==> src/rtl/ahb_apb_bridge_mc.sv <==
// ---------------------------------------------------------------------------
// ahb_apb_bridge_mc
//
// Purpose:
//   Single-clock AHB-to-APB bridge. It fans out to up to 16 APB slaves and
//   decodes the slave from a 4-bit index field in HADDR. Each AHB transfer
//   is turned into one APB SETUP/ACCESS pair. An out-of-range slave index,
//   a slave error or an ACCESS-phase timeout all produce the standard
//   two-cycle AHB ERROR response.
//
// Ports:
//   clk, HRESETn      clock (rising edge) and asynchronous active-low reset
//   HSELAHB, HADDR,   AHB address phase: select, address, transfer type,
//   HTRANS, HWRITE    and direction
//   HWDATA            AHB write data, valid in the cycle after the address
//   HRDATA            registered read data returned to the AHB master
//   HREADY, HRESP     AHB ready / error response
//   PADDR, PWDATA,    APB address, write data and direction. These are held
//   PWRITE            stable from SETUP through the end of ACCESS.
//   PSEL, PENABLE     one-hot APB slave select and access-phase strobe
//   PRDATA, PREADY,   per-slave APB read data (slice i), ready and error
//   PSLVERR
// ---------------------------------------------------------------------------
module ahb_apb_bridge_mc #(
  parameter int ADDR_W      = 32,
  parameter int DATA_W      = 32,
  parameter int NUM_SLV     = 4,
  parameter int SEL_LSB     = 12,
  parameter int TIMEOUT_CYC = 16
) (
  input  logic                      clk,
  input  logic                      HRESETn,
  input  logic                      HSELAHB,
  input  logic [ADDR_W-1:0]         HADDR,
  input  logic [1:0]                HTRANS,
  input  logic                      HWRITE,
  input  logic [DATA_W-1:0]         HWDATA,
  output logic [DATA_W-1:0]         HRDATA,
  output logic                      HREADY,
  output logic                      HRESP,
  output logic [ADDR_W-1:0]         PADDR,
  output logic [DATA_W-1:0]         PWDATA,
  output logic                      PWRITE,
  output logic [NUM_SLV-1:0]        PSEL,
  output logic                      PENABLE,
  input  logic [NUM_SLV*DATA_W-1:0] PRDATA,
  input  logic [NUM_SLV-1:0]        PREADY,
  input  logic [NUM_SLV-1:0]        PSLVERR
);

  typedef enum logic [2:0] {
    S_IDLE,
    S_CAPTURE,
    S_SETUP,
    S_ACCESS,
    S_ERR1,
    S_ERR2
  } state_t;

  state_t              state_q, state_d;
  logic [ADDR_W-1:0]   addr_q, addr_d;
  logic                write_q, write_d;
  logic [3:0]          idx_q, idx_d;
  logic [DATA_W-1:0]   pwdata_q, pwdata_d;
  logic [DATA_W-1:0]   hrdata_q, hrdata_d;
  logic [7:0]          cnt_q, cnt_d;

  logic                apb_active;
  logic                xfer_valid;
  logic                idx_bad;
  logic                timeout_hit;
  logic [NUM_SLV-1:0]  psel_vec;
  logic                sel_ready;
  logic                sel_err;
  logic [DATA_W-1:0]   sel_rdata;

  // HREADY is high only in the two states that can take a new address
  // phase. That also makes the "valid transfer" qualifier state-aware.
  assign HREADY     = (state_q == S_IDLE) || (state_q == S_ERR2);
  assign HRESP      = (state_q == S_ERR1) || (state_q == S_ERR2);
  assign apb_active = (state_q == S_SETUP) || (state_q == S_ACCESS);
  assign xfer_valid = HSELAHB && HTRANS[1] && HREADY;

  // The index is compared at 5 bits so that NUM_SLV = 16 still works.
  assign idx_bad     = ({1'b0, idx_q} >= 5'(NUM_SLV));
  // The counter holds the number of stalled ACCESS cycles already seen.
  // The current stalled cycle is the one that may reach the limit.
  assign timeout_hit = (({1'b0, cnt_q} + 9'd1) >= 9'(TIMEOUT_CYC));

  assign PADDR   = addr_q;
  assign PWDATA  = pwdata_q;
  assign PWRITE  = write_q;
  assign PSEL    = psel_vec;
  assign PENABLE = (state_q == S_ACCESS);
  assign HRDATA  = hrdata_q;

  // Slave decode. Only the indexed slave drives PSEL and is listened to.
  // CAPTURE has already rejected out-of-range indices, so at most one bit
  // can match.
  always_comb begin
    psel_vec  = '0;
    sel_ready = 1'b0;
    sel_err   = 1'b0;
    sel_rdata = '0;
    for (int i = 0; i < NUM_SLV; i++) begin
      if (apb_active && (idx_q == 4'(i))) begin
        psel_vec[i] = 1'b1;
        sel_ready   = PREADY[i];
        sel_err     = PSLVERR[i];
        sel_rdata   = PRDATA[i*DATA_W +: DATA_W];
      end
    end
  end

  // Next-state and datapath. The address-phase latch is shared by IDLE and
  // ERR2, so it sits ahead of the case statement.
  always_comb begin
    state_d  = state_q;
    addr_d   = addr_q;
    write_d  = write_q;
    idx_d    = idx_q;
    pwdata_d = pwdata_q;
    hrdata_d = hrdata_q;
    cnt_d    = cnt_q;

    if (xfer_valid) begin
      addr_d  = HADDR;
      write_d = HWRITE;
      idx_d   = HADDR[SEL_LSB +: 4];
    end

    case (state_q)
      S_IDLE: begin
        if (xfer_valid) begin
          state_d = S_CAPTURE;
        end
      end
      S_CAPTURE: begin
        if (write_q) begin
          pwdata_d = HWDATA;
        end
        state_d = idx_bad ? S_ERR1 : S_SETUP;
      end
      S_SETUP: begin
        cnt_d   = '0;
        state_d = S_ACCESS;
      end
      S_ACCESS: begin
        if (sel_ready) begin
          if (sel_err) begin
            state_d = S_ERR1;
          end else begin
            if (!write_q) begin
              hrdata_d = sel_rdata;
            end
            state_d = S_IDLE;
          end
        end else if (timeout_hit) begin
          state_d = S_ERR1;
        end else begin
          cnt_d = cnt_q + 8'd1;
        end
      end
      S_ERR1: begin
        state_d = S_ERR2;
      end
      S_ERR2: begin
        state_d = xfer_valid ? S_CAPTURE : S_IDLE;
      end
      default: begin
        state_d = S_IDLE;
      end
    endcase
  end

  // All state resets asynchronously. PSEL and PENABLE are decoded from
  // state, so they drop the moment HRESETn falls.
  always_ff @(posedge clk or negedge HRESETn) begin
    if (!HRESETn) begin
      state_q  <= S_IDLE;
      addr_q   <= '0;
      write_q  <= 1'b0;
      idx_q    <= '0;
      pwdata_q <= '0;
      hrdata_q <= '0;
      cnt_q    <= '0;
    end else begin
      state_q  <= state_d;
      addr_q   <= addr_d;
      write_q  <= write_d;
      idx_q    <= idx_d;
      pwdata_q <= pwdata_d;
      hrdata_q <= hrdata_d;
      cnt_q    <= cnt_d;
    end
  end

endmodule

==> config.mk <==
export PLATFORM = ihp-sg13g2
export DESIGN_NAME = ahb_apb_bridge_mc
export DESIGN_NICKNAME = d
export VERILOG_FILES = /design/src/rtl/ahb_apb_bridge_mc.sv
export SDC_FILE = /design/constraint.sdc
export NUM_CORES = 1
export LEC_CHECK = 0
export ABC_AREA = 1
export BUFFER_PORTS_ARGS = -buffer_cell sg13g2_buf_4
export CAP_MARGIN = 20
export CORE_ASPECT_RATIO = 0.8
export CORE_MARGIN = 22
export CORE_UTILIZATION = 45
export CTS_CLUSTER_DIAMETER = 80
export CTS_CLUSTER_SIZE = 7
export DETAILED_ROUTE_END_ITERATION = 8
export PLACE_DENSITY = 0.8
export SYNTH_ARGS = -nofsm -noshare
export SYNTH_HDL_FRONTEND = slang
export SYNTH_SLANG_ARGS = --single-unit
==> constraint.sdc <==
create_clock -name clk -period 2.2 [get_ports clk]
set_input_delay 0.33 -clock clk [delete_from_list [all_inputs] [get_ports clk]]
set_output_delay 0.33 -clock clk [all_outputs]
set_load 0.005 [all_outputs]
==> metrics.cfg, run 1 <==
[placed_design]
post-place-ws_ps = 444
place.gp.congestion = 0.580
io_buffers = 308
place_hpwl_um = 25700

[synthesis]
synth_warnings = 1
yosysMostFrequentCell = nand2_1
synth_area_leaders = dfrbpq_1 (56%), nand2_1 (13%), mux2_1 (12%)
synth_fp_nets = 741
synth_mux_area_share_pct = 11.8
synth_comb_area_leader = simple AND/OR/NAND/NOR gates
avgSynthCellArea_um2 = 17.5
yosys.area.top_type = dfrbpq_1
synth_flop_cell = dfrbpq_1
netlist_instances = 535
synth-compound-area-share_pct = 4.96
yosys.area_share.simple_pct = 23.0
yosysTopAreaCellShare_pct = 56.4
synth_common_cells = nand2_1 (162), dfrbpq_1 (108), mux2_1 (61), nand3_1 (60), a22oi_1 (32)
syn_area_um2 = 9380
synth_cell_type_count = 19
seq_area_frac_synth_pct = 56.4
synth_xor_area_share_pct = 0
ys_seq_elements = 108

[clocking]
cts_tree = built
root_buffer = buf_8
cts_setup_buffers = 0
cts_max_level = 4
numCtsBuffers = 17
path_clk_slew_ps = 30
clkSinkCount = 108
post_cts_resized = 0
cts_hold_buf = 0
clock_path_buffers = 2
insertion_delay_ps = 300

[floorplanning]
fp.dieW_um = 205
rows = 33
nWellTaps = 0
initial_utilization_pct = 46.6
dieHeight_um = 173
fp.coreArea_um2 = 20100
die_area_um2 = 35600
pin_count = 310

[outcome]
status = complete, but fails checks
violations = max-fanout violations

[worst_setup_path]
critPathKind = register to output pin
cp-start-kind = register
path_delay_family = buffers and inverters
cp_slowest_stage_delay_ps = 220
critPathMostFrequentCell = buf_1
cp.required_ps = 1870
worst_setup_path_end_kind = output pin
cp_cell_sequence = inv_1, nor2_2, nand3_1, nor2_1, buf_1, buf_1, buf_4
crit_slowest_cell = dfrbpq_1
arrival_ps = 1500
crit_path_max_fanout = 8
worstPathBufferInverterCount = 4

[sta]
finalCritPeriodShare_pct = 83.2
drv_fanout = 1
slew_viol_final = 0
setup_ws_ps = 369
fin_crit_ps = 1830
rsz0062_at_grt = false
slew-limit-headroom_pct = 85.2
setup_viol = 0
max_freq_mhz = 546
tightest_slew_ps = 372
final.setup.tns_ps = 0
final_hold_viol_count = 0
skew_ps = 12.1

[final_layout]
diodes = 0
finalNetCount = 1097
area_growth_syn_to_layout_pct = 58.0
drive_gt1_share_pct = 37.4

[power]
vdd_drop_max_mv = 10.0
leakage_nw = 483
power_density_nw_per_um2 = 488

[global_route]
grt_pass1_wl_um = 44200
grt_pass1_vias = 5496
grtUsageTotal_pct = 11.3
grt_max_degree = 17
grt_remaining_overflow = 0
antenna_found_initial = 0

[route]
dr.first_iter.drc_count = 345
viasPerCell = 5.94
dr_total_vias = 5303
drcViolationCount = 0
ant_nets = 0
dr.pass1.iters = 5
wl_per_cell_um = 33.9
drt_wl_total_um = 30300

[flow_run]
cap_violations = 0

[hold_path]
hold_path_class = primary input to register

per-layer routing:
metal   vias to the layer above  GRT usage [%]  routed length (µm)
Metal1                     2614              -                   -
Metal2                     2479           32.0               17500
Metal3                      210           14.4               11000
Metal4                        0          0.894                1790
Metal5                        -              0                   0
cell type report:
| type | count | area [µm²] |
|---|---|---|
| Fill cell | 849 | 5300 |
| Sequential cell | 108 | 5290 |
| Timing Repair Buffer | 368 | 4930 |
| Multi-Input combinational cell | 377 | 3730 |
| Clock buffer | 17 | 749 |
| Inverter | 19 | 103 |
| Clock inverter | 4 | 21.8 |
per-stage QoR:
stage,power [mW],hold WS (ps),cells,util (%),area [µm²]
6_report,7.23,221,893,73.7,14800
5_1_grt,7.51,183,893,73.7,14800
4_1_cts,7.29,201,893,73.7,14800
3_5_place_dp,5.61,268,872,69.8,14000
2_1_floorplan,4.37,254,535,-,9380
3_3_place_gp,5.53,266,872,69.8,14000
worst min-delay path: cells and delay by family:
family / cells / cell delay [ps]
AOI/OAI and AO/OA: 1 / 30
and+or+nand+nor: 1 / 60
buffers and inverters: 1 / 60
where the power goes:
part | switching [mW] | internal, mW | total, mW
sequential | 0.260 | 3.51 | 3.77
clock | 0.550 | 1.09 | 1.64
combinational | 0.627 | 1.19 | 1.81
kinds of logic (layout without fill, tap and decap cells):
family,after synthesis,count (layout)
and+or+nand+nor,271,271
DFF,108,108
AOI/OAI and AO/OA,45,45
buffers and inverters,50,408
muxes,61,61
placed cells by master, fill, tap and decap left out, types with 5 or more instances in the layout:
cell / netlist / layout
nand4_1: 8 / 8
nand3_1: 60 / 60
nor2b_1: 5 / 5
nor3_1: 8 / 8
a22oi_1: 32 / 32
buf_1: 23 / 56
buf_4: 3 / 308
inv_1: 19 / 23
mux2_1: 61 / 61
nor2_1: 20 / 20
nand2_1: 162 / 162
a21oi_1: 11 / 11
buf_16: 0 / 16
dfrbpq_1: 108 / 108
path summary, 6_finish.rpt:
kind                                             start                endpoint  slack [ps]  depth (start not counted)
worst max register to register  state_q[1]$_DFFE_PN0P_  HRDATA[25]$_DFFE_PN0P_         380                         11
worst min-delay path                         HADDR[13]   PADDR[13]$_DFFE_PN0P_         220                          3
min in group asynchronous                      HRESETn  PWDATA[18]$_DFFE_PN0P_         230                          1
worst max-delay path            state_q[1]$_DFFE_PN0P_                 PSEL[1]         370                          7
max in group asynchronous                      HRESETn   PADDR[12]$_DFFE_PN0P_        1420                          3
worst min register to register    cnt_q[5]$_DFFE_PN0P_    cnt_q[5]$_DFFE_PN0P_         280                          2
sequential cells by signal, indices dropped and copies added, names as in the netlist:
register	flops
HRDATA	32
PADDR	32
PWDATA	32
cnt_q	8
state_q	3
PWRITE	1
Note: power is estimated with default switching activity, not from simulation.
==> inputs of run 2 (changes only) <==
==> constraint.sdc (replaced) <==
create_clock -name clk -period 1.7 [get_ports clk]
set_input_delay 0.255 -clock clk [delete_from_list [all_inputs] [get_ports clk]]
set_output_delay 0.255 -clock clk [all_outputs]
set_load 0.005 [all_outputs]
==> metrics.cfg, run 2 (same netlist as run 1, synthesis figures left out) <==
[clocking]
path_clk_slew_ps = 30
root_buffer = buf_8
cts_max_level = 4
insertion_delay_ps = 290
cts_tree = built
clock_path_buffers = 2
numCtsBuffers = 17
clkSinkCount = 108
cts_hold_buf = 0

[worst_setup_path]
cp.required_ps = 1440
path_depth = 7
crit_path_max_fanout = 8
critPathKind = register to output pin
cp_slowest_stage_delay_ps = 220
cp_cell_sequence = inv_1, nor2_2, nand3_1, nor2_1, buf_2, buf_2, buf_4
worstPathBufferInverterCount = 4
arrival_ps = 1350
cp-start-kind = register
r2r_end = HRDATA[29]$_DFFE_PN0P_
r2r_start = state_q[1]$_DFFE_PN0P_
crit_slowest_cell = dfrbpq_1
crit_end = PSEL[0]
reg2reg_depth = 11
cp-startpoint = state_q[1]$_DFFE_PN0P_
rrSetupSlack_ps = 160
critPathMostFrequentCell = buf_2
path_delay_family = buffers and inverters
worst_setup_path_end_kind = output pin

[flow_run]
cap_violations = 0

[floorplanning]
fp.dieW_um = 205
nWellTaps = 0
dieHeight_um = 173
die_area_um2 = 35600
fp.coreArea_um2 = 20100
pin_count = 310
rows = 33
initial_utilization_pct = 46.6

[final_layout]
finalNetCount = 1107
drive_gt1_share_pct = 38.8
area_growth_syn_to_layout_pct = 59.4
final_core_util_pct = 74.3
final_cell_mix = buf_4 (312), nand2_1 (162), dfrbpq_1 (108)
diodes = 0
final_common_cell = buf_4

[sta]
whs_ps = 144
final_hold_viol_count = 0
tightest_slew_ps = 244
final.setup.tns_ps = 0
finalCritPeriodShare_pct = 94.5
skew_ps = 4.11
rsz0062_at_grt = true
slew-limit-headroom_pct = 90.3
drv_fanout = 1
slew_viol_final = 0
max_freq_mhz = 623
setup_viol = 0
fin_crit_ps = 1610

[global_route]
grtUsageTotal_pct = 11.2
grt_pass1_wl_um = 44200
antenna_found_initial = 0
grt_pass1_vias = 5590
grt_remaining_overflow = 0
grt_max_degree = 17

[route]
ant_nets = 0
dr_total_vias = 5258
wl_per_cell_um = 33.0
dr.first_iter.drc_count = 275
viasPerCell = 5.82
drt_wl_total_um = 29800
dr.pass1.iters = 4
drcViolationCount = 0

[outcome]
violations = max-fanout violations
status = complete, but fails checks

[hold_path]
hold_path_class = primary input to register
min_path_cells = 3

[power]
vdd_drop_max_mv = 7.48
leakage_nw = 468
finalPower_mw = 9.35
power_density_nw_per_um2 = 626

[placed_design]
place.gp.congestion = 0.584
io_buffers = 308
place_hpwl_um = 25600

-- run 2: final cells by class --
cell class / count / area, µm²
clock inverters: 4 / 21.8
clock buffers: 17 / 749
flip-flops and latches: 108 / 5290
repair buffers: 378 / 5050
fillers: 883 / 5170
inverters: 19 / 103
multi-input cells: 377 / 3730
-- run 2: layer usage --
metal	wire length [µm]	vias to the layer above	part of all wire, %	GRT usage (%)
Metal2	17400	2481	59	30.9
Metal4	1260	0	4.2	0.710
Metal3	11100	136	37	15.1
Metal1	-	2641	-	-
Metal5	0	-	0	0
-- run 2: where the power goes --
group | internal (mW) | switching (mW)
Sequential | 4.54 | 0.327
Combinational | 1.55 | 0.811
Clock | 1.41 | 0.710
-- run 2: timing repair --
item,4_1_cts,5_1_grt
cloned,0,0
setup endpoints to repair,1,5
gates resized for setup,1,9
pin swaps,0,0
setup buffers,0,0
-- run 2: tightest hold or removal path, stage by stage --
cell and delay [ps]:
buf_4 60, nor2_1 50, a21oi_1 40
-- run 2: how the worst min path moves through the flow --
stage / startpoint / endpoint
floorplan: cnt_q[5]$_DFFE_PN0P_ / cnt_q[5]$_DFFE_PN0P_
global placement: cnt_q[5]$_DFFE_PN0P_ / cnt_q[5]$_DFFE_PN0P_
detailed placement: cnt_q[4]$_DFFE_PN0P_ / cnt_q[4]$_DFFE_PN0P_
CTS: HADDR[15] / PADDR[15]$_DFFE_PN0P_
global route: HADDR[14] / PADDR[14]$_DFFE_PN0P_
finish: HADDR[15] / PADDR[15]$_DFFE_PN0P_
-- run 2: stage by stage --
stage | setup WS, ps | cell area [µm²] | std cells
finish | 94.3 | 14900 | 903
global placement | 263 | 14200 | 882
global route | -4.10 | 14900 | 903
detailed placement | 171 | 14200 | 882
floorplan | 509 | 9380 | 535
CTS | 3.86 | 14900 | 903
==> inputs of run 3 (changes only) <==
--- a/config.mk
+++ b/config.mk
@@ -5,7 +5,6 @@
 export SDC_FILE = /design/constraint.sdc
 export NUM_CORES = 1
 export LEC_CHECK = 0
-export ABC_AREA = 1
 export BUFFER_PORTS_ARGS = -buffer_cell sg13g2_buf_4
 export CAP_MARGIN = 20
 export CORE_ASPECT_RATIO = 0.8
@@ -14,7 +13,7 @@
 export CTS_CLUSTER_DIAMETER = 80
 export CTS_CLUSTER_SIZE = 7
 export DETAILED_ROUTE_END_ITERATION = 8
-export PLACE_DENSITY = 0.8
+export PLACE_DENSITY = 0.79
 export SYNTH_ARGS = -nofsm -noshare
 export SYNTH_HDL_FRONTEND = slang
 export SYNTH_SLANG_ARGS = --single-unit
==> metrics.cfg, run 3 <==
[floorplanning]
fp.dieW_um = 208
nWellTaps = 0
pin_count = 310
rows = 34
fp.coreArea_um2 = 21000
die_area_um2 = 36400
dieHeight_um = 175
initial_utilization_pct = 46.0

[global_route]
grt_max_degree = 17
grt_pass1_wl_um = 39200
antenna_found_initial = 0
grtUsageTotal_pct = 9.99
grt_pass1_vias = 4768
grt_remaining_overflow = 0

[power]
power_frac_seq_pct = 45.8
vdd_drop_max_mv = 8.54
power_density_nw_per_um2 = 741
p_int_mw = 8.78
swShare_pct = 21.0
clkPwrFrac_pct = 18.9
leakage_nw = 538
power.switching_mw = 2.34
finalPower_mw = 11.1
comb_power_share_pct = 35.2

[synthesis]
seq_area_frac_synth_pct = 54.7
yosysMostFrequentCell = dfrbpq_1
synth_common_cells = dfrbpq_1 (108), mux2_1 (99), nor2b_1 (36), mux4_1 (33), buf_1 (17)
synth_fp_nets = 579
ys_seq_elements = 108
netlist_instances = 373
yosys.area.top_type = dfrbpq_1
syn_area_um2 = 9670
synth_area_leaders = dfrbpq_1 (55%), mux2_1 (19%), mux4_1 (13%)
avgSynthCellArea_um2 = 25.9
synth_flop_cell = dfrbpq_1
yosysTopAreaCellShare_pct = 54.7
synth_warnings = 1
synth_cell_type_count = 27

[final_layout]
final_cell_area_um2 = 15000
final_cells = 728
area_growth_syn_to_layout_pct = 55.0
final_common_cell = buf_4
drive_gt1_share_pct = 45.6
finalNetCount = 932
final_cell_mix = buf_4 (308), dfrbpq_1 (108), mux2_1 (99)
final_core_util_pct = 71.3
diodes = 0

[route]
drcViolationCount = 0
viasPerCell = 5.80
dr.pass1.iters = 4
top_layer = Metal4
dr.first_iter.drc_count = 211
route.metal4.wl_um = 682
ant_nets = 0
dr_total_vias = 4222
wl_per_cell_um = 37.5
metal3_wirelength_um = 11600
drt_wl_total_um = 27300
wl_metal2_um = 15000

[clocking]
root_buffer = buf_8
numCtsBuffers = 17
path_clk_slew_ps = 30
post_cts_resized = 0
cts_tree = built
cts_setup_buffers = 0
cts_hold_buf = 0
clkSinkCount = 108
insertion_delay_ps = 300
cts_max_level = 4
clock_path_buffers = 2

[worst_setup_path]
path_delay_family = multiplexers
crit_slowest_cell = mux4_1
arrival_ps = 1780
crit_path_max_fanout = 7
critPathKind = register to register
cp_cell_sequence = mux4_1, nand3_1, nor4_2, buf_8, buf_1, mux2_1
cp.required_ps = 1880
cp_slowest_stage_delay_ps = 290
worst_setup_path_end_kind = register
cp-start-kind = register
worstPathBufferInverterCount = 2

[sta]
final.setup.tns_ps = 0
drv_fanout = 1
rsz0062_at_grt = false
fin_crit_ps = 1600
max_freq_mhz = 624
finalCritPeriodShare_pct = 94.3
tightest_slew_ps = 371
slew-limit-headroom_pct = 85.2
whs_ps = 146
setup_viol = 0
final_hold_viol_count = 0
setup_ws_ps = 96.3
skew_ps = 7.59
slew_viol_final = 0

[placed_design]
place.gp.congestion = 0.603
io_buffers = 308
placed_area_um2 = 14200
post-place-ws_ps = 78.9
placed_cells = 707
place_hpwl_um = 24000

[hold_path]
hold_path_class = primary input to register

[outcome]
status = complete, but fails checks
violations = max-fanout violations

[flow_run]
cap_violations = 0

[run 3: cell types whose count changed after synthesis, moves of 26 or more]
| cell | change |
|---|---|
| mux2_1 | +38 |
| nand2_1 | -153 |
| a22oi_1 | -26 |
| nor2b_1 | +31 |
| nand3_1 | -57 |
| mux4_1 | +33 |
[run 3: logic make-up (layout without fill, tap and decap cells)]
group	count (synthesis)	in the layout	synth area share [%]
buffers and inverters	39	394	4.17
AO/OA/AOI/OAI	13	13	1.52
multiplexers	132	132	31.6
flip-flops	108	108	54.7
AND/OR/NAND/NOR	81	81	8.01
[run 3: final cells by class]
type                    count  area, µm²
repair buffers            365       4910
clock inverters             4       21.8
multi-input cells         226       3980
clock buffers              17        749
flip-flops and latches    108       5290
inverters                   8       43.5
fillers                   866       6050
[run 3: path summary, 6_finish.rpt]
check | start | end | slack [ps] | depth (start not counted)
worst max-delay path | PADDR[13]$_DFFE_PN0P_ | HRDATA[28]$_DFFE_PN0P_ | 100 | 6
worst min-delay path | HWDATA[23] | PWDATA[23]$_DFFE_PN0P_ | 150 | 2
worst max register to register | PADDR[13]$_DFFE_PN0P_ | HRDATA[28]$_DFFE_PN0P_ | 100 | 6
worst min register to register | cnt_q[6]$_DFFE_PN0P_ | cnt_q[6]$_DFFE_PN0P_ | 290 | 1
max in group asynchronous | HRESETn | PADDR[27]$_DFFE_PN0P_ | 1030 | 3
min in group asynchronous | HRESETn | HRDATA[29]$_DFFE_PN0P_ | 170 | 1
[run 3: worst register-to-register path, stage delays in order (launching register included)]
cell and delay (ps):
dfrbpq_1 230, mux4_1 290, nand3_1 220, nor4_2 210, buf_8 130, buf_1 190
mux2_1 210
[run 3: power by group through the flow]
stage          clock network, mW  logic, mW  registers (mW)
2_1_floorplan                  0       2.28            5.01
3_3_place_gp                   0       3.88            5.09
3_5_place_dp                   0       3.94            5.12
4_1_cts                     2.15       3.95            5.11
5_1_grt                     2.22       4.16            5.17
6_report                    2.10       3.92            5.09
[run 3: metal layers]
layer	GRT usage, %	vias to the layer above
Metal2	25.6	1943
Metal5	0	-
Metal1	-	2196
Metal3	15.3	83
Metal4	0.0848	0
